The PDK used here is IHP SG13G2 with a modified .lib file: the timing, capacitance and power values were changed, while the .lef, .gds and wire RC files are unchanged. All results below are for the modified .lib, and differ from what the original PDK gives.

<file path="src/rtl/cpu_pkg.sv">
// Shared CPU constants: exception vectors, PCSrc encodings, kernel-bit index
// and the kernel-preserving PC+4 helper used by the fetch stage.
package cpu_pkg;

    localparam int          KERNEL_BIT    = 31;

    localparam logic [31:0] RESET_VEC_DEF = 32'h8000_0000;
    localparam logic [31:0] IRQ_VEC_DEF   = 32'h8000_0004;
    localparam logic [31:0] EXC_VEC_DEF   = 32'h8000_0008;

    localparam logic [1:0]  PCSRC_SEQ     = 2'd0;
    localparam logic [1:0]  PCSRC_BRANCH  = 2'd1;
    localparam logic [1:0]  PCSRC_JUMP    = 2'd2;
    localparam logic [1:0]  PCSRC_JR      = 2'd3;

    // The increment never carries into the kernel bit, so sequential fetch
    // can neither enter nor leave kernel mode.
    function automatic logic [31:0] pc_plus4(input logic [31:0] pc);
        return {pc[KERNEL_BIT], pc[KERNEL_BIT-1:0] + 31'd4};
    endfunction

endpackage

</file>
<file path="src/rtl/pc_next_mux.sv">
// Combinational next-PC selection for the fetch stage.
// Priority: illegal opcode > accepted interrupt > stall > PCSrc.
module pc_next_mux
    import cpu_pkg::*;
#(
    parameter logic [31:0] IRQ_VEC = IRQ_VEC_DEF,
    parameter logic [31:0] EXC_VEC = EXC_VEC_DEF
) (
    input  logic [31:0] pc_i,
    input  logic        stall_i,
    input  logic        irq_i,
    input  logic        illop_i,
    input  logic [1:0]  pc_src_i,
    input  logic [31:0] branch_target_i,
    input  logic [25:0] jump_index_i,
    input  logic [31:0] jr_target_i,
    output logic [31:0] next_pc_o,
    output logic        irq_take_o,
    output logic        exc_take_o
);

    logic kernel;

    assign kernel     = pc_i[KERNEL_BIT];
    assign exc_take_o = illop_i;
    // Interrupts are level-sensitive and re-sampled every cycle; nothing is latched.
    assign irq_take_o = irq_i && !kernel && !stall_i && !illop_i;

    // NOTE: the output gets a default before any branch so no path can infer a latch.
    always_comb begin
        next_pc_o = pc_plus4(pc_i);
        if (exc_take_o) begin
            next_pc_o = EXC_VEC;
        end else if (irq_take_o) begin
            next_pc_o = IRQ_VEC;
        end else if (stall_i) begin
            next_pc_o = pc_i;
        end else begin
            case (pc_src_i)
                PCSRC_SEQ:    next_pc_o = pc_plus4(pc_i);
                PCSRC_BRANCH: next_pc_o = branch_target_i;
                PCSRC_JUMP:   next_pc_o = {pc_i[31:28], jump_index_i, 2'b00};
                PCSRC_JR:     next_pc_o = jr_target_i;
                default:      next_pc_o = pc_plus4(pc_i);
            endcase
        end
    end

endmodule

</file>
<file path="src/rtl/fetch_unit.sv">
// Instruction fetch stage: PC register, vectoring to IRQ/EXC handlers with EPC
// capture, and the IF/ID hand-off. Define FETCH_IFID_REG_EN to register IF/ID.
module fetch_unit
    import cpu_pkg::*;
#(
    parameter logic [31:0] RESET_VEC = RESET_VEC_DEF,
    parameter logic [31:0] IRQ_VEC   = IRQ_VEC_DEF,
    parameter logic [31:0] EXC_VEC   = EXC_VEC_DEF
) (
    input  logic        clk,
    input  logic        reset,
    input  logic        Stall,
    input  logic [1:0]  PCSrc,
    input  logic [31:0] BranchTarget,
    input  logic [25:0] JumpIndex,
    input  logic [31:0] JrTarget,
    input  logic        Irq,
    input  logic        Illop,
    output logic [31:0] Address,
    input  logic [31:0] Instruction,
    output logic [31:0] IF_Instr,
    output logic [31:0] IF_PC4,
    output logic        IF_Valid,
    output logic        EPC_We,
    output logic        EPC_Sel,
    output logic [31:0] EPC
);

    logic [31:0] pc_q;
    logic [31:0] pc_d;
    logic [31:0] pc_plus4_w;
    logic        irq_take;
    logic        exc_take;
    logic        vector_take;

    assign pc_plus4_w  = pc_plus4(pc_q);
    assign vector_take = irq_take || exc_take;

    pc_next_mux #(
        .IRQ_VEC (IRQ_VEC),
        .EXC_VEC (EXC_VEC)
    ) u_pc_next_mux (
        .pc_i            (pc_q),
        .stall_i         (Stall),
        .irq_i           (Irq),
        .illop_i         (Illop),
        .pc_src_i        (PCSrc),
        .branch_target_i (BranchTarget),
        .jump_index_i    (JumpIndex),
        .jr_target_i     (JrTarget),
        .next_pc_o       (pc_d),
        .irq_take_o      (irq_take),
        .exc_take_o      (exc_take)
    );

    // NOTE: sequential state uses non-blocking assignments so every register
    // samples the pre-edge values regardless of block ordering.
    always_ff @(posedge clk or negedge reset) begin
        if (!reset) begin
            pc_q <= RESET_VEC;
        end else begin
            pc_q <= pc_d;
        end
    end

    assign Address = pc_q;

`ifdef FETCH_IFID_REG_EN
    logic [31:0] if_instr_q, if_instr_d;
    logic [31:0] if_pc4_q,   if_pc4_d;
    logic        if_valid_q, if_valid_d;

    // A taken vector flushes IF/ID even under stall; a plain stall holds it.
    always_comb begin
        if_instr_d = if_instr_q;
        if_pc4_d   = if_pc4_q;
        if_valid_d = if_valid_q;
        if (vector_take) begin
            if_instr_d = '0;
            if_pc4_d   = pc_plus4_w;
            if_valid_d = 1'b0;
        end else if (!Stall) begin
            if_instr_d = Instruction;
            if_pc4_d   = pc_plus4_w;
            if_valid_d = 1'b1;
        end
    end

    always_ff @(posedge clk or negedge reset) begin
        if (!reset) begin
            if_instr_q <= '0;
            if_pc4_q   <= '0;
            if_valid_q <= 1'b0;
        end else begin
            if_instr_q <= if_instr_d;
            if_pc4_q   <= if_pc4_d;
            if_valid_q <= if_valid_d;
        end
    end

    assign IF_Instr = if_instr_q;
    assign IF_PC4   = if_pc4_q;
    assign IF_Valid = if_valid_q;
`else
    // Pass-through IF/ID; reset forces the idle values without waiting for clk.
    assign IF_Instr = (reset && !vector_take) ? Instruction : '0;
    assign IF_PC4   = reset ? pc_plus4_w : '0;
    assign IF_Valid = reset && !vector_take;
`endif

    assign EPC_We  = reset && vector_take;
    assign EPC_Sel = exc_take;
    assign EPC     = exc_take ? IF_PC4 : pc_q;

endmodule

</file>
<file path="config.mk">
export PLATFORM = ihp-sg13g2
export DESIGN_NAME = fetch_unit
export DESIGN_NICKNAME = d
export VERILOG_FILES = /design/src/rtl/cpu_pkg.sv /design/src/rtl/pc_next_mux.sv /design/src/rtl/fetch_unit.sv
export SDC_FILE = /design/constraint.sdc
export NUM_CORES = 1
export LEC_CHECK = 0
export CAP_MARGIN = 15
export CORE_MARGIN = 35
export CORE_UTILIZATION = 45
export DETAILED_ROUTE_END_ITERATION = 10
export DONT_BUFFER_PORTS = 1
export GPL_ROUTABILITY_DRIVEN = 0
export LIB_FILES = /design/modified/sg13g2_stdcell_typ_1p20V_25C.lib
export PLACE_DENSITY_LB_ADDON = 0.25
export SLEW_MARGIN = 20
export SYNTH_ARGS = -nofsm -noshare
export SYNTH_HDL_FRONTEND = slang
export SYNTH_HIERARCHICAL = 1
export SYNTH_SLANG_ARGS = --single-unit
</file>
<file path="constraint.sdc">
create_clock -name clk -period 3.08 [get_ports clk]
set_input_delay 0.462 -clock clk [delete_from_list [all_inputs] [get_ports clk]]
set_output_delay 0.462 -clock clk [all_outputs]
set_load 0.005 [all_outputs]
</file>
<file path="ihp-sg13g2_excerpts/config.mk">
# Excerpt of ihp-sg13g2/config.mk
# The design's config.mk overrides what is set with ?=.
export DONT_USE_CELLS += \
sg13g2_lgcp_1 \
sg13g2_sighold \
sg13g2_slgcp_1 \
sg13g2_dfrbp_2
export CORE_MARGIN ?= 17.5
export PLACE_DENSITY ?= 0.65
export MIN_ROUTING_LAYER    ?= Metal2
export MAX_ROUTING_LAYER    ?= Metal5
</file>
<file path="ihp-sg13g2_excerpts/tech.lef">
# Excerpt of ihp-sg13g2/lef/sg13g2_tech.lef
LAYER Metal1
  TYPE ROUTING ;
  DIRECTION HORIZONTAL ;
  PITCH 0.42 ;
  WIDTH 0.16 ;
END Metal1
LAYER Metal2
  TYPE ROUTING ;
  DIRECTION VERTICAL ;
  PITCH 0.48 ;
  WIDTH 0.20 ;
END Metal2
LAYER Metal3
  TYPE ROUTING ;
  DIRECTION HORIZONTAL ;
  PITCH 0.42 ;
  WIDTH 0.20 ;
END Metal3
LAYER Metal4
  TYPE ROUTING ;
  DIRECTION VERTICAL ;
  PITCH 0.48 ;
  WIDTH 0.20 ;
END Metal4
LAYER Metal5
  TYPE ROUTING ;
  DIRECTION HORIZONTAL ;
  PITCH 0.42 ;
  WIDTH 0.20 ;
END Metal5
# Excerpt of ihp-sg13g2/lef/sg13g2_stdcell.lef
SITE CoreSite
  CLASS CORE ;
  SIZE 0.48 BY 3.78 ;
END CoreSite
</file>
<file path="ihp-sg13g2_excerpts/setRC.tcl">
# Excerpt of ihp-sg13g2/setRC.tcl
# Resistance in kohm and capacitance in pF, per um of wire. Final timing uses extracted values instead.
set_layer_rc -layer Metal2 -resistance 2.53519E-03 -capacitance 1.69121E-04
set_layer_rc -layer Metal3 -resistance 1.54329E-03 -capacitance 1.82832E-04
set_layer_rc -layer Metal4 -resistance 6.31424E-04 -capacitance 1.66454E-04
set_layer_rc -layer Metal5 -resistance 6.84051E-04 -capacitance 8.57431E-05
set_wire_rc -signal -resistance 2.07259E-03 -capacitance 1.73072E-04
set_wire_rc -clock -resistance 2.48603E-03 -capacitance 1.44812E-04
</file>
<file path="ihp-sg13g2_excerpts/modified/cells.lib">
/* Modified .lib (not the original IHP SG13G2 values) */
/* An excerpt, not the whole library; the values are the modified ones that the flow read. Cells:
   for some kinds of gate, the type with the most instances after synthesis of run 1. Some cells of
   the worst setup path after synthesis of run 1 are included. Delay tables are given for some arcs
   of that path, cut to the rows and columns near its slews and loads. Further tables are examples,
   with their first few index points only. Everything else is left out. */
/* /design/modified/sg13g2_stdcell_typ_1p20V_25C.lib (modified) */
library (sg13g2_stdcell_typ_1p20V_25C) {
  delay_model : table_lookup;
  capacitive_load_unit (1,pf);
  leakage_power_unit : "1pW";
  time_unit : "1ns";
  voltage_unit : "1V";
  nom_voltage : 1.2;
  power_lut_template (POWER_7x7ds1) {
    variable_1 : input_transition_time;
    variable_2 : total_output_net_capacitance;
  }
  lu_table_template (TIMING_DELAY_7x7ds1) {
    variable_1 : input_net_transition;
    variable_2 : total_output_net_capacitance;
  }
  power_lut_template (passive_POWER_7x1ds1) {
    variable_1 : input_transition_time;
  }
  cell (sg13g2_a21oi_1) {
    area : 9.072;
    cell_leakage_power : 269.021;
    pin (Y) {
      direction : "output";
      function : "!((A1*A2)+B1)";
      timing () {
        related_pin : "A1";
        timing_sense : negative_unate;
        timing_type : combinational;
        cell_rise (TIMING_DELAY_7x7ds1) {
          index_1 ("0.0186, 0.0966");
          index_2 ("0.001, 0.0234");
          values ( \
            "0.032368, 0.123305", \
            "0.050127, 0.145702" \
          );
        }
      }
    }
    pin (A1) {
      direction : "input";
      capacitance : 0.00443046;
    }
    pin (A2) {
      direction : "input";
      capacitance : 0.00448275;
    }
    pin (B1) {
      direction : "input";
      capacitance : 0.00423109;
    }
  }
  cell (sg13g2_and2_1) {
    area : 9.072;
    cell_leakage_power : 210.543;
    pin (X) {
      direction : "output";
      function : "(A*B)";
      timing () {
        related_pin : "B";
        timing_sense : positive_unate;
        timing_type : combinational;
        cell_rise (TIMING_DELAY_7x7ds1) {
          index_1 ("0.0186, 0.0966");
          index_2 ("0.001, 0.0234, 0.039");
          values ( \
            "0.0602347, 0.118751, 0.155802", \
            "0.0865147, 0.145702, 0.182801" \
          );
        }
      }
    }
    pin (A) {
      direction : "input";
      capacitance : 0.00274596;
    }
    pin (B) {
      direction : "input";
      capacitance : 0.00273901;
    }
  }
  cell (sg13g2_buf_1) {
    area : 7.2576;
    cell_leakage_power : 153.341;
    pin (X) {
      direction : "output";
      function : "A";
      timing () {
        related_pin : "A";
        timing_sense : positive_unate;
        timing_type : combinational;
        cell_rise (TIMING_DELAY_7x7ds1) {
          index_1 ("0.0186, 0.0966");
          index_2 ("0.001, 0.0234, 0.039, 0.0648");
          values ( \
            "0.0248504, 0.0576575, 0.0794455, 0.115409", \
            "0.0414872, 0.074614, 0.0964375, 0.132345" \
          );
        }
      }
    }
    pin (A) {
      direction : "input";
      capacitance : 0.00289714;
    }
  }
  cell (sg13g2_dfrbpq_1) {
    area : 48.9888;
    cell_leakage_power : 735.143;
    pin (Q) {
      direction : "output";
      function : "IQ";
      timing () {
        related_pin : "CLK";
        timing_sense : non_unate;
        timing_type : rising_edge;
        cell_rise (TIMING_DELAY_7x7ds1) {
          index_1 ("0.0186, 0.0966, 0.174");
          index_2 ("0.001, 0.0234");
          values ( \
            "0.0875347, 0.124071", \
            "0.108574, 0.145433", \
            "0.122949, 0.15974" \
          );
        }
      }
    }
    pin (CLK) {
      direction : "input";
      capacitance : 0.00371137;
      internal_power () {
        rise_power (passive_POWER_7x1ds1) {
          index_1 ("0.0186, 0.0966, 0.174");
          values ( \
            "0.010384, 0.0100209, 0.0100457" \
          );
        }
      }
    }
    pin (D) {
      direction : "input";
      capacitance : 0.00190229;
    }
    pin (RESET_B) {
      direction : "input";
      capacitance : 0.00681612;
    }
    ff (IQ,IQN) {
      clear : "RESET_B'";
      clocked_on : "CLK";
      next_state : "D";
    }
  }
  cell (sg13g2_inv_1) {
    area : 5.4432;
    cell_leakage_power : 145.537;
    pin (Y) {
      direction : "output";
      function : "!(A)";
      timing () {
        related_pin : "A";
        timing_sense : negative_unate;
        timing_type : combinational;
        cell_rise (TIMING_DELAY_7x7ds1) {
          index_1 ("0.0186, 0.0966, 0.174");
          index_2 ("0.001, 0.0234");
          values ( \
            "0.0148066, 0.0611258", \
            "0.02868, 0.0917129", \
            "0.0356107, 0.115942" \
          );
        }
      }
    }
    pin (A) {
      direction : "input";
      capacitance : 0.0030395;
    }
  }
  cell (sg13g2_mux2_1) {
    area : 18.144;
    cell_leakage_power : 598.604;
    pin (X) {
      direction : "output";
      function : "(!S*A0)+(S*A1)";
      timing () {
        related_pin : "A0";
        timing_sense : positive_unate;
        timing_type : combinational;
        cell_rise (TIMING_DELAY_7x7ds1) {
          index_1 ("0.0186, 0.0966, 0.174");
          index_2 ("0.001, 0.0234, 0.039");
          values ( \
            "0.0583219, 0.110455, 0.143224", \
            "0.0845385, 0.136917, 0.169757", \
            "0.102379, 0.155416, 0.188362" \
          );
        }
      }
      internal_power () {
        related_pin : "S";
        rise_power (POWER_7x7ds1) {
          index_1 ("0.0186, 0.0966");
          index_2 ("0.001, 0.0234, 0.039");
          values ( \
            "0.00934907, 0.00974109, 0.00976942", \
            "0.00925499, 0.00962713, 0.00968728" \
          );
        }
      }
    }
    pin (A0) {
      direction : "input";
      capacitance : 0.00300299;
    }
    pin (A1) {
      direction : "input";
      capacitance : 0.00311538;
    }
    pin (S) {
      direction : "input";
      capacitance : 0.00545433;
    }
  }
  cell (sg13g2_nand3_1) {
    area : 9.072;
    cell_leakage_power : 204.012;
    pin (Y) {
      direction : "output";
      function : "!(A*B*C)";
      timing () {
        related_pin : "A";
        timing_sense : negative_unate;
        timing_type : combinational;
        cell_rise (TIMING_DELAY_7x7ds1) {
          index_1 ("0.0186, 0.0966");
          index_2 ("0.001, 0.0234, 0.039");
          values ( \
            "0.0130655, 0.0455875, 0.0676393", \
            "0.02514, 0.0675077, 0.0902685" \
          );
        }
      }
    }
    pin (A) {
      direction : "input";
      capacitance : 0.00397408;
    }
    pin (B) {
      direction : "input";
      capacitance : 0.0041531;
    }
    pin (C) {
      direction : "input";
      capacitance : 0.00411125;
    }
  }
  cell (sg13g2_nor2_1) {
    area : 7.2576;
    cell_leakage_power : 162.53;
    pin (Y) {
      direction : "output";
      function : "!(A+B)";
      timing () {
        related_pin : "B";
        timing_sense : negative_unate;
        timing_type : combinational;
        cell_rise (TIMING_DELAY_7x7ds1) {
          index_1 ("0.0186, 0.0966, 0.174");
          index_2 ("0.001, 0.0234, 0.039");
          values ( \
            "0.025165, 0.119198, 0.183164", \
            "0.041406, 0.144263, 0.208301", \
            "0.0501787, 0.167879, 0.23283" \
          );
        }
      }
    }
    pin (A) {
      direction : "input";
      capacitance : 0.00307109;
    }
    pin (B) {
      direction : "input";
      capacitance : 0.00294825;
    }
  }
  cell (sg13g2_nor3_1) {
    area : 9.072;
    pin (Y) {
      direction : "output";
      function : "!(A+B+C)";
      timing () {
        related_pin : "A";
        timing_sense : negative_unate;
        timing_type : combinational;
        cell_fall (TIMING_DELAY_7x7ds1) {
          index_1 ("0.0186, 0.0966");
          index_2 ("0.001, 0.0234");
          values ( \
            "0.0197401, 0.0558768", \
            "0.041894, 0.0892278" \
          );
        }
      }
    }
    pin (A) {
      direction : "input";
      capacitance : 0.00304109;
    }
    pin (B) {
      direction : "input";
      capacitance : 0.00305248;
    }
    pin (C) {
      direction : "input";
      capacitance : 0.00292775;
    }
  }
  cell (sg13g2_o21ai_1) {
    area : 9.072;
    cell_leakage_power : 206.423;
    pin (Y) {
      direction : "output";
      function : "!((A1+A2)*B1)";
      timing () {
        related_pin : "A1";
        timing_sense : negative_unate;
        timing_type : combinational;
        cell_rise (TIMING_DELAY_7x7ds1) {
          index_1 ("0.0186, 0.0966, 0.174");
          index_2 ("0.001, 0.0234, 0.039");
          values ( \
            "0.0487943, 0.163248, 0.241618", \
            "0.0696043, 0.186903, 0.265481", \
            "0.0831353, 0.207148, 0.286013" \
          );
        }
      }
      internal_power () {
        related_pin : "B1";
        rise_power (POWER_7x7ds1) {
          index_1 ("0.0186, 0.0966");
          index_2 ("0.001, 0.0234, 0.039");
          values ( \
            "0.00119104, 0.00155222, 0.00154686", \
            "0.00108318, 0.00138622, 0.00141363" \
          );
        }
      }
    }
    pin (A1) {
      direction : "input";
      capacitance : 0.00498989;
    }
    pin (A2) {
      direction : "input";
      capacitance : 0.00494409;
    }
    pin (B1) {
      direction : "input";
      capacitance : 0.00475025;
    }
  }
  cell (sg13g2_or4_1) {
    area : 14.5152;
    cell_leakage_power : 330.13;
    pin (X) {
      direction : "output";
      function : "(A+B+C+D)";
      timing () {
        related_pin : "A";
        timing_sense : positive_unate;
        timing_type : combinational;
        cell_rise (TIMING_DELAY_7x7ds1) {
          index_1 ("0.0186, 0.0966");
          index_2 ("0.001, 0.0234, 0.039");
          values ( \
            "0.0520135, 0.105637, 0.13966", \
            "0.0851851, 0.138691, 0.172725" \
          );
        }
      }
    }
    pin (A) {
      direction : "input";
      capacitance : 0.00305366;
    }
    pin (B) {
      direction : "input";
      capacitance : 0.00294664;
    }
    pin (C) {
      direction : "input";
      capacitance : 0.00290798;
    }
    pin (D) {
      direction : "input";
      capacitance : 0.0028111;
    }
  }
  cell (sg13g2_xnor2_1) {
    area : 14.5152;
    cell_leakage_power : 426.54;
    pin (Y) {
      direction : "output";
      function : "!(A^B)";
      timing () {
        related_pin : "A";
        timing_sense : non_unate;
        timing_type : combinational;
        cell_rise (TIMING_DELAY_7x7ds1) {
          index_1 ("0.0186, 0.0966");
          index_2 ("0.001, 0.0234");
          values ( \
            "0.0435169, 0.149132", \
            "0.0655502, 0.174866" \
          );
        }
      }
    }
    pin (A) {
      direction : "input";
      capacitance : 0.00685858;
    }
    pin (B) {
      direction : "input";
      capacitance : 0.00620774;
    }
  }
}
</file>
The following results are with the modified .lib, not the original.
=== Use of the excerpt's cells after synthesis of run 1 ===
{| class="wikitable"
|+ Instances and area
! cell type !! number !! area (µm²)
|-
| o21ai_1 || 59 || 535.2
|-
| nand3_1 || 58 || 526.2
|-
| and2_1 || 55 || 499.0
|-
| buf_1 || 46 || 333.8
|-
| nor2_1 || 40 || 290.3
|-
| mux2_1 || 35 || 635.0
|-
| a21oi_1 || 34 || 308.4
|-
| dfrbpq_1 || 32 || 1567.6
|-
| inv_1 || 18 || 98.0
|-
| or4_1 || 15 || 217.7
|-
| nor3_1 || 12 || 108.9
|-
| xnor2_1 || 7 || 101.6
|-
| types not in the excerpt (19) || 223 || 2556.0
|-
| total || 634 || 7777.8
|}

=== Cell delays on the worst setup path before layout of run 1 ===
Ideal clock, no wire load.

* Kind: in2out
* Arrival at the input port: 0.4620 ns

{| class="wikitable"
|+ Arcs
! cell type !! pins !! transitions !! input slew (ns) !! fanout !! load (pF) !! cell delay (ns)
|-
| buf_1 || A->X || rise->rise || 0.0000 || 8 || 0.0301 || 0.0630
|-
| buf_1 || A->X || rise->rise || 0.0653 || 10 || 0.0379 || 0.0881
|-
| buf_1 || A->X || rise->rise || 0.0812 || 10 || 0.0352 || 0.0878
|-
| buf_1 || A->X || rise->rise || 0.0758 || 10 || 0.0436 || 0.0983
|-
| nor3_1 || A->Y || rise->fall || 0.0926 || 1 || 0.0029 || 0.0447
|-
| nor2_1 || B->Y || fall->rise || 0.0278 || 2 || 0.0058 || 0.0475
|-
| and2_1 || B->X || rise->rise || 0.0480 || 1 || 0.0029 || 0.0752
|-
| buf_1 || A->X || rise->rise || 0.0228 || 6 || 0.0172 || 0.0495
|-
| buf_1 || A->X || rise->rise || 0.0396 || 10 || 0.0302 || 0.0717
|-
| and2_1 || B->X || rise->rise || 0.0655 || 1 || 0.0050 || 0.0866
|}

* Arrival: 1.1743 ns
* Required time: 2.6180 ns
* Setup slack: 1.4437 ns

The following results are with the modified .lib, not the original.
==> results.ini, run 1 <==
[floorplanning]
ioPinCount = 260
rows = 34
die_h_um = 201
die_x_um = 201
coreArea_mm2 = 0.0168
start_util_pct = 46.2
die_area_mm2 = 0.0406
tap_cells = 0

[cells_and_area]
mostFrequentLayoutCells = buf_1 (76), o21ai_1 (59), nand3_1 (58)
layout_commonest_cell = buf_1
final_area_mm2 = 0.00803
antenna_cells = 0
final_nets = 795
stdcell_count = 664
area_growth_pct = 3.29
final_layout_size_suffix_gt1_share_pct = 1.96
largest_reg_flops = 32

[routing]
vias = 5048
drt-metal2-wl_um = 13300
wire_per_inst_um = 43.4
routed_wl_um = 28800
drc_errors = 0
dr_wl_metal4_um = 1080
wl_metal3_um = 14400
avgViaCountPerCell = 7.60
ant_nets = 0
drt_iter0_drc = 429
dr.pass1.iters = 5
routed.top_layer = Metal5

[synth]
synth_warnings = 4
postSynthAreaPerCell_um2 = 12.3
synth_nets = 763
synth_area_leader_cell = dfrbpq_1
synth_cells = 634
yosys_register_bits = 32
synthSimpleGateAreaFrac_pct = 41.1
synth_xor_area_share_pct = 2.43
synth-compound-area-share_pct = 19.0
syn_area_mm2 = 0.00778
yosys-mux-area-fraction_pct = 10.6
ys_seq_area_share_pct = 20.2
synth.distinct_cells = 31
synth_area_leaders = dfrbpq_1 (20%), mux2_1 (8.2%), o21ai_1 (6.9%), nand3_1 (6.8%), and2_1 (6.4%)
synth_comb_area_leader = simple AND/OR/NAND/NOR gates
netlist.area_leader.share_pct = 20.2

[pwr]
p_sw_share_pct = 31.0
seq_power_share_pct = 57.7
p_sw_uw = 318
clkPwrFrac_pct = 17.9
power.density_mw_per_mm2 = 128
cellInternalPower_uw = 706
peakVddDrop_v = 0.00280
leakagePower_nw = 1160
pwr-share-comb_pct = 24.4

[worst_setup_path]
cp.arrival_ns = 1.13
path_class = primary input to output pin
start_kind = primary input
crit_chain = nand2b_1 -> nor3_1 -> nor2_1 -> and2_1 -> buf_1 -> buf_1 -> buf_1 -> buf_1 -> and2_1
critPathBufInv = 4
crit_family = simple AND/OR/NAND/NOR gates
critPathMaxFanout = 8
slowest_delay_ns = 0.14
path_common_cell = buf_1
slowest_stage = and2_1
endpoint_kind = output pin
cp.required_ns = 2.62

[clock_network]
cts.repair.resized = 0
htreeDepth = 3
path_clk_slew_ns = 0.02
cts_buffers = 9
clk_path_buf_depth = 2
ctsHoldBuffers = 0
postCtsSetupBuffers = 0
insertion_delay_ns = 0.11
clock_sinks = 32
cts_tree = done
clockRootBuffer = buf_4

[placed_design]
io_buffer_count = 0
placedCellCount = 655
hpwlAfterDp_um = 24500
place_area_mm2 = 0.00790

[timing]
finClkSkew_ns = 0.00503
relSlewSlack_pct = 85.7
maxSlewViolCount = 0
period_needed_ns = 1.59
drv_fanout = 0
fin_crit_sh_pct = 51.7
finalHoldViolCount = 0
finalSetupTns_ns = 0
grt_setup_unrepaired = false
setup-violations-final = 0
fmax_mhz = 628
worstMarginPinSlew_ns = 0.359

[global_route]
grt_pass1_wl_um = 39900
gr-total-overflow = 0
antenna_found_initial = 0
grtUsageTotal_pct = 9.07
grt_max_degree = 64
grt_pass1_vias = 4875

[run]
drv_cap = 0

[hold_path]
hold_path_class = flop to flop

[outcome]
status = complete, no violations

## worst reg2reg max path, stage delays in order, from the launching register on
cell and delay [ns]:
dfrbpq_1 0.13, buf_1 0.08, buf_1 0.11, nand4_1 0.15, nor4_2 0.23, buf_1 0.10
and3_1 0.12, o21ai_1 0.05, a221oi_1 0.10
## synthesized netlist by cell type
library cell / instances
a21o_1: 14
a21oi_1: 34
a221oi_1: 21
a22oi_1: 14
and2_1: 55
and3_1: 7
and3_2: 2
and4_1: 9
buf_1: 46
buf_2: 7
buf_4: 2
dfrbpq_1: 32
inv_1: 18
mux2_1: 35
mux4_1: 5
nand2_1: 51
nand2b_1: 13
nand3_1: 58
nand3b_1: 6
nand4_1: 33
nor2_1: 40
nor2b_1: 6
nor3_1: 12
nor4_1: 8
nor4_2: 2
o21ai_1: 59
or2_1: 5
or3_1: 12
or4_1: 15
xnor2_1: 7
xor2_1: 6
## final cells by class
type	instances	area [um^2]
Clock buffer	9	131
Timing Repair Buffer	76	552
Multi-Input combinational cell	529	5690
Sequential cell	32	1570
Inverter	18	98.0
Fill cell	1070	8810
## per-layer routing
layer	GRT usage, %	up-vias
Metal5	0	-
Metal4	0.439	6
Metal3	15.9	196
Metal2	20.4	2423
Metal1	-	2423
## worst paths after layout
kind / start / endpoint / slack [ns] / cells past startpoint
max reg2reg: Address[2]$_DFF_PN0_ / Address[29]$_DFF_PN0_ / 1.96 / 8
max in group asynchronous: reset / Address[2]$_DFF_PN0_ / 2.63 / 0
max: Irq / IF_Instr[15] / 1.49 / 9
min reg2reg: Address[8]$_DFF_PN0_ / Address[8]$_DFF_PN0_ / 0.19 / 2
min: Address[8]$_DFF_PN0_ / Address[8]$_DFF_PN0_ / 0.19 / 2
min in group asynchronous: reset / Address[17]$_DFF_PN0_ / 0.41 / 0
## kinds of logic (layout without fill, tap and decap cells)
| group | Yosys count | in the layout |
|---|---|---|
| xor gates and xnor gates | 13 | 13 |
| DFF | 32 | 32 |
| AOI/OAI and AO/OA | 142 | 142 |
| buffers and inverters | 73 | 103 |
| muxes | 40 | 40 |
| and+or+nand+nor | 334 | 334 |
## power by group through the flow
| stage | sequential, mW | clock (mW) | combinational (mW) |
|---|---|---|---|
| finish | 0.592 | 0.184 | 0.250 |
| global route | 0.595 | 0.201 | 0.275 |
| CTS | 0.592 | 0.186 | 0.251 |
| detailed placement | 0.594 | 0 | 0.250 |
| global placement | 0.593 | 0 | 0.247 |
| floorplan | 0.607 | 0 | 0.169 |
## per-stage QoR
step	power (mW)	setup WS (ns)	hold slack, ns	util [%]
after floorplan	0.777	1.44	0.190	-
after CTS	1.03	1.48	0.187	47.7
final	1.03	1.49	0.192	47.7
after detailed placement	0.845	1.48	0.183	46.9
after global placement	0.840	1.51	0.183	46.9
after global routing	1.07	1.36	0.209	47.7
Note: power is estimated with default switching activity, not from simulation.
==> run 2, diff against run 1 <==
Settings changed: ABC_AREA set to 1.
Clock period 3.08 ns to 1.38 ns, I/O delays scaled along.
The following results are with the modified .lib, not the original.
==> run 2 against run 1 <==
  * The run now ends with setup timing unresolved
  * Hold slack got worse by 0.042 ns
  * First-iteration DRC count is 23% lower
  * Clock-buffer cell count rose by 6
  * Utilization rose by 4.1 points
  * Register-to-register slack got worse by 1.9 ns
  * Critical path depth increased by 8
  * Synthesized cell count increased by 10%
==> results.ini, run 2 <==
[outcome]
status = finished with violations
violations = setup timing

[timing]
fmax_mhz = 707
relSlewSlack_pct = 91.7  ; +6.0 points
period_needed_ns = 1.41
fin_crit_sh_pct = 102
maxSlewViolCount = 0  ; unchanged
whs_ns = 0.149  ; -0.0422 ns
post-route-worst-setup-slack_ns = -0.0340  ; -1.52 ns
finClkSkew_ns = 0.00254  ; -0.00248 ns
drv_fanout = 0  ; unchanged
finalSetupTns_ns = -0.206  ; -0.206 ns
finalHoldViolCount = 0  ; unchanged
worstMarginPinSlew_ns = 0.207  ; -0.152 ns
setup-violations-final = 11  ; +11
grt_setup_unrepaired = true

[clock_network]
ctsHoldBuffers = 0  ; unchanged
path_clk_slew_ns = 0.02  ; about the same
clockRootBuffer = buf_4
insertion_delay_ns = 0.11  ; about the same
clk_path_buf_depth = 2  ; unchanged
cts_buffers = 9  ; unchanged
clock_sinks = 32  ; unchanged
cts_tree = done
htreeDepth = 3  ; unchanged

[cells_and_area]
final_area_mm2 = 0.00750  ; -6.7%
stdcell_count = 768  ; +16%
antenna_cells = 0  ; unchanged
area_growth_pct = 8.94
utilization_pct = 51.9  ; +4.1 points
n_fill_cell = 943  ; -12%
mostFrequentLayoutCells = nand2_1 (200), inv_1 (158), buf_1 (78)
final_nets = 893  ; +12%
largest_reg_flops = 32  ; unchanged
layout_commonest_cell = nand2_1
final_layout_size_suffix_gt1_share_pct = 8.20  ; +6.2 points

[routing]
drc_errors = 0  ; unchanged
drt-metal2-wl_um = 14100  ; +5.8%
dr.pass1.iters = 5  ; unchanged
wl_metal3_um = 11200  ; -23%
dr_wl_metal4_um = 943  ; -12%
wire_per_inst_um = 34.1  ; -21%
avgViaCountPerCell = 6.20  ; -18%
vias = 4759  ; -5.7%
ant_nets = 0  ; unchanged
routed_wl_um = 26200  ; -9.1%
drt_iter0_drc = 329  ; -23%

[global_route]
grtUsageTotal_pct = 8.80  ; -0.27 points
gr-total-overflow = 0  ; unchanged
grt_pass1_vias = 4325  ; -11%
antenna_found_initial = 0  ; unchanged
grt_pass1_wl_um = 35600  ; -11%
grt_max_degree = 68  ; +6.3%

[synth]
yosysMostFrequentCell = nand2_1
netlist.area_leader.share_pct = 22.8  ; +2.6 points
yosys_register_bits = 32  ; unchanged
synth_area_leader_cell = dfrbpq_1
synth_warnings = 4  ; unchanged
postSynthAreaPerCell_um2 = 9.86  ; -20%
netlist_top_cells_count = nand2_1 (205), inv_1 (161), nand3_1 (67)
synth-main-ff-cell = dfrbpq_1
synth_area_leaders = dfrbpq_1 (23%), nand2_1 (22%), inv_1 (13%), nand3_1 (8.8%), o21ai_1 (7.0%)
synth_nets = 827  ; +8.4%
synth.distinct_cells = 23  ; -26%
syn_area_mm2 = 0.00688  ; -12%
ys_seq_area_share_pct = 22.8  ; +2.6 points
synth_cells = 698  ; +10%

[worst_setup_path]
path_class = flop to output pin
start_kind = flop
critPathBufInv = 2  ; -2
critPathMaxFanout = 7  ; -1
crit_chain = nand3_1 -> nor2b_2 -> nand4_1 -> nor2b_2 -> nand4_1 -> nor2b_2 -> nand4_1 -> nor2b_2 -> nand4_1 -> nor2b_2 -> nand4_1 -> nor2b_2 -> buf_8 -> nand3b_1 -> buf_2 -> nand4_1 -> nand2_1
cp.arrival_ns = 1.21  ; +0.08 ns
crit_family = simple AND/OR/NAND/NOR gates
slowest_stage = dfrbpq_1
slowest_delay_ns = 0.10  ; -0.04 ns
cp.required_ns = 1.17  ; -1.45 ns
endpoint_kind = output pin

[floorplanning]
start_util_pct = 47.6  ; +1.4 points
die_x_um = 194  ; -3.9%
ioPinCount = 260  ; unchanged
coreArea_mm2 = 0.0145  ; -14%
die_h_um = 194  ; -3.9%
rows = 31  ; -8.8%
tap_cells = 0  ; unchanged
die_area_mm2 = 0.0375  ; -7.6%

[placed_design]
io_buffer_count = 0  ; unchanged
hpwlAfterDp_um = 22300  ; -9.1%
placedCellCount = 731  ; +12%
place_area_mm2 = 0.00705  ; -11%
dp_slack_ns = -0.0214  ; -1.50 ns

[run]
drv_cap = 0  ; unchanged

[hold_path]
hold_path_class = primary input to flop

[pwr]
finalPower_mw = 2.30  ; +120%
power.density_mw_per_mm2 = 307  ; +140%
leakagePower_nw = 915  ; -21%
peakVddDrop_v = 0.00543  ; +94%

==> run 2: power by group <==
part	switching (mW)	internal, mW	total [mW]
Clock	0.293	0.177	0.471
Sequential	0.0728	1.26	1.33
Combinational	0.361	0.137	0.497
==> run 2: cell type report <==
type,instances,area [um^2],share of cell area [%]
multi-input cells,470,4170,55.6
repair buffers,87,673,8.98
flip-flops and latches,32,1570,21.0
clock buffers,15,174,2.32
inverters,164,907,12.1
==> run 2: worst register-to-register path: stages (launching register included) <==
cell	delay, ns
dfrbpq_1	0.10
buf_1	0.03
buf_1	0.06
nor2b_2	0.09
nand4_1	0.06
buf_2	0.05
nor2b_2	0.05
nand4_1	0.08
nor2b_2	0.07
nand4_1	0.07
nor2b_2	0.06
nand4_1	0.08
nor2b_2	0.06
nand4_1	0.05
buf_2	0.05
nor2b_2	0.08
nand3_1	0.07
nand2_1	0.02
inv_1	0.02
nand2_1	0.02
nand2_1	0.02
nand2_1	0.02
inv_2	0.01
==> run 2: path summary, 6_finish.rpt <==
kind | to | slack, ns | start | cells past startpoint
setup / recovery | EPC[28] | -0.03 | Address[4]$_DFF_PN0_ | 17
setup reg to reg | Address[29]$_DFF_PN0_ | 0.09 | Address[4]$_DFF_PN0_ | 22
hold reg to reg | Address[16]$_DFF_PN0_ | 0.24 | Address[16]$_DFF_PN0_ | 4
min in group asynchronous | Address[0]$_DFF_PN0_ | 0.16 | reset | 0
hold / removal | Address[2]$_DFF_PN0_ | 0.15 | Illop | 1
max in group asynchronous | Address[24]$_DFF_PN0_ | 1.17 | reset | 0
==> run 2: layer usage <==
| layer | global-route usage [%] | vias up | share of wire (%) |
|---|---|---|---|
| Metal1 | - | 2339 | - |
| Metal2 | 22.5 | 2231 | 54 |
| Metal3 | 13.6 | 189 | 43 |
| Metal4 | 0 | 0 | 3.6 |
| Metal5 | 0 | - | 0 |
==> run 2: repair_timing <==
action / 4_1_cts / 5_1_grt
setup buffers: 8 / 14
endpoints found under the setup margin: 13 / 23
gates resized for setup: 4 / 25
pin swaps: 4 / 4
==> run 2: cells by family after synthesis <==
kind of cell / count (synthesis) / share of synthesized area [%]
AND/OR/NAND/NOR: 371 / 44.6
buffers and inverters: 196 / 17.6
AO/OA/AOI/OAI: 98 / 14.7
multiplexers: 1 / 0.264
flip-flops: 32 / 22.8
==> run 3, diff against run 2 <==
Clock period 1.38 ns to 1.1 ns, I/O delays scaled along.
The following results are with the modified .lib, not the original.
==> run 3 against run 2 <==
  * Critical path type unchanged
  * Highest routed layer is now Metal5
  * The run still ends with setup timing unresolved
  * Design area increased by 5.2%
  * Cell count increased by 4.2%
  * Sequential share of layout area decreased by 1.0 points
==> results.ini, run 3 (synthesis results as in run 2) <==
[outcome]
status = finished with violations
violations = setup timing

[worst_setup_path]
start_kind = flop
cp.required_ns = 0.94  ; -0.23 ns
r2r_cells = 22  ; unchanged
endpoint_kind = output pin
critPathMaxFanout = 7  ; unchanged
reg2reg_slack_ns = -0.16  ; -0.25 ns
path_class = flop to output pin
cp.arrival_ns = 1.24  ; +0.03 ns

[global_route]
grt_pass1_vias = 4678  ; +8.2%
grt_max_degree = 68  ; unchanged
gr-total-overflow = 0  ; unchanged
antenna_found_initial = 0  ; unchanged
grt_pass1_wl_um = 37600  ; +5.7%
grtUsageTotal_pct = 9.23  ; +0.43 points

[timing]
whs_ns = 0.106  ; -0.0436 ns
period_needed_ns = 1.40
drv_fanout = 0  ; unchanged
post-route-worst-setup-slack_ns = -0.302  ; -0.268 ns
grt_setup_unrepaired = true
fin_crit_sh_pct = 127
finalHoldViolCount = 0  ; unchanged
finClkSkew_ns = 0.00369  ; +0.00115 ns
relSlewSlack_pct = 93.0  ; +1.2 points
maxSlewViolCount = 0  ; unchanged
worstMarginPinSlew_ns = 0.176  ; -0.0310 ns
fmax_mhz = 713
setup-violations-final = 40  ; +29

[placed_design]
dp_slack_ns = -0.198  ; -0.176 ns
hpwlAfterDp_um = 22700  ; +1.7%
place_area_mm2 = 0.00736  ; +4.4%
io_buffer_count = 0  ; unchanged

[routing]
drt_iter0_drc = 442  ; +34%
vias = 4858  ; +2.1%
drc_errors = 0  ; unchanged
ant_nets = 0  ; unchanged
wire_per_inst_um = 33.7  ; -1.1%
dr.pass1.iters = 4  ; -1
avgViaCountPerCell = 6.07  ; -2.0%
routed_wl_um = 27000  ; +3.0%

[floorplanning]
tap_cells = 0  ; unchanged
rows = 31  ; unchanged
start_util_pct = 47.6  ; unchanged
die_h_um = 194  ; unchanged
ioPinCount = 260  ; unchanged
coreArea_mm2 = 0.0145  ; unchanged
die_area_mm2 = 0.0375  ; unchanged
die_x_um = 194  ; unchanged

[pwr]
p_sw_uw = 934  ; +29%
finalPower_mw = 2.92  ; +27%
clkPwrFrac_pct = 20.5  ; about the same
seq_power_share_pct = 56.5  ; -1.4 points
pwr-share-comb_pct = 22.9  ; +1.3 points
power.density_mw_per_mm2 = 371  ; +21%
peakVddDrop_v = 0.00859  ; +58%
leakagePower_nw = 861  ; -5.9%
p_sw_share_pct = 31.9  ; +0.33 points
cellInternalPower_mw = 1.99  ; +27%

[clock_network]
cts_tree = done
clockRootBuffer = buf_4
ctsHoldBuffers = 0  ; unchanged
insertion_delay_ns = 0.11  ; about the same
clock_sinks = 32  ; unchanged
clk_path_buf_depth = 2  ; unchanged
path_clk_slew_ns = 0.02  ; about the same
cts_buffers = 9  ; unchanged
htreeDepth = 3  ; unchanged

[cells_and_area]
multi_input_area_mm2 = 0.00425  ; +1.9%
seq_area_mm2 = 0.00157  ; +0.12%
n_fill_cell = 947  ; +0.42%
antenna_cells = 0  ; unchanged
layout_commonest_cell = nand2_1
utilization_pct = 54.5  ; +2.7 points
area_growth_pct = 14.6
final_layout_size_suffix_gt1_share_pct = 13.0  ; +4.8 points
final_nets = 924  ; +3.5%
largest_reg_flops = 32  ; unchanged
mostFrequentLayoutCells = nand2_1 (193), inv_1 (153), buf_1 (94)
final_area_mm2 = 0.00788  ; +5.2%

[run]
drv_cap = 0  ; unchanged

[hold_path]
whs_path_depth = 1  ; unchanged
hold_path_class = primary input to flop

## run 3: changes by cell type in the layout (fill, tap and decap cells not counted), sizes merged
cell and change:
buf +32
## run 3: power groups by stage
stage	clock, mW	combinational [mW]	sequential (mW)
floorplan	0	0.483	1.67
finish	0.601	0.671	1.65
global placement	0	0.634	1.66
global route	0.666	0.757	1.66
CTS	0.613	0.671	1.65
detailed placement	0	0.654	1.66
## run 3: layout make-up
type / instances / area share, %
clock buffer: 16 / 2.30
multi-input combinational: 470 / 53.9
sequential: 32 / 20.0
inverter: 164 / 11.6
timing repair buffer: 118 / 12.2
## run 3: critical path, stage by stage, from the launching register on
cell and delay [ns]:
dfrbpq_2 0.10, nand3_1 0.06, nor2b_2 0.05, nand4_1 0.07, nor2b_2 0.06, nand4_1 0.09, nor2b_2 0.06, nand4_1 0.08
nor2b_2 0.06, nand4_1 0.07, nor2b_2 0.06, nand4_1 0.05, buf_2 0.04, nor2b_2 0.05, buf_8 0.04, nand3b_1 0.06
buf_4 0.05, buf_1 0.04, a21oi_2 0.05
## run 3: per-stage QoR
stage	setup TNS, ns	instances
floorplan	-4.71	698
global placement	-2.19	763
detailed placement	-3.18	763
CTS	-6.74	812
global route	-10.96	800
finish	-6.43	800
## run 3: repair_timing
item	4_1_cts	5_1_grt
setup endpoints to repair	40	55
setup buffers	44	11
gates cloned	0	0
gates resized for setup	39	22
pin swaps	12	9
## run 3: worst paths after layout
| path | startpoint | endpoint |
|---|---|---|
| worst max-delay path | Address[4]$_DFF_PN0_ | IF_PC4[29] |
| worst min-delay path | Illop | Address[2]$_DFF_PN0_ |
| worst max register to register | Address[2]$_DFF_PN0_ | Address[28]$_DFF_PN0_ |
| worst min register to register | Address[16]$_DFF_PN0_ | Address[16]$_DFF_PN0_ |
| max in group asynchronous | reset | Address[19]$_DFF_PN0_ |
| min in group asynchronous | reset | Address[1]$_DFF_PN0_ |
## run 3: routing by layer
layer   track usage (%)  wire length, um
Metal5                0               34
Metal4           0.0235              968
Metal3             14.1            11400
Metal2             23.8            14600
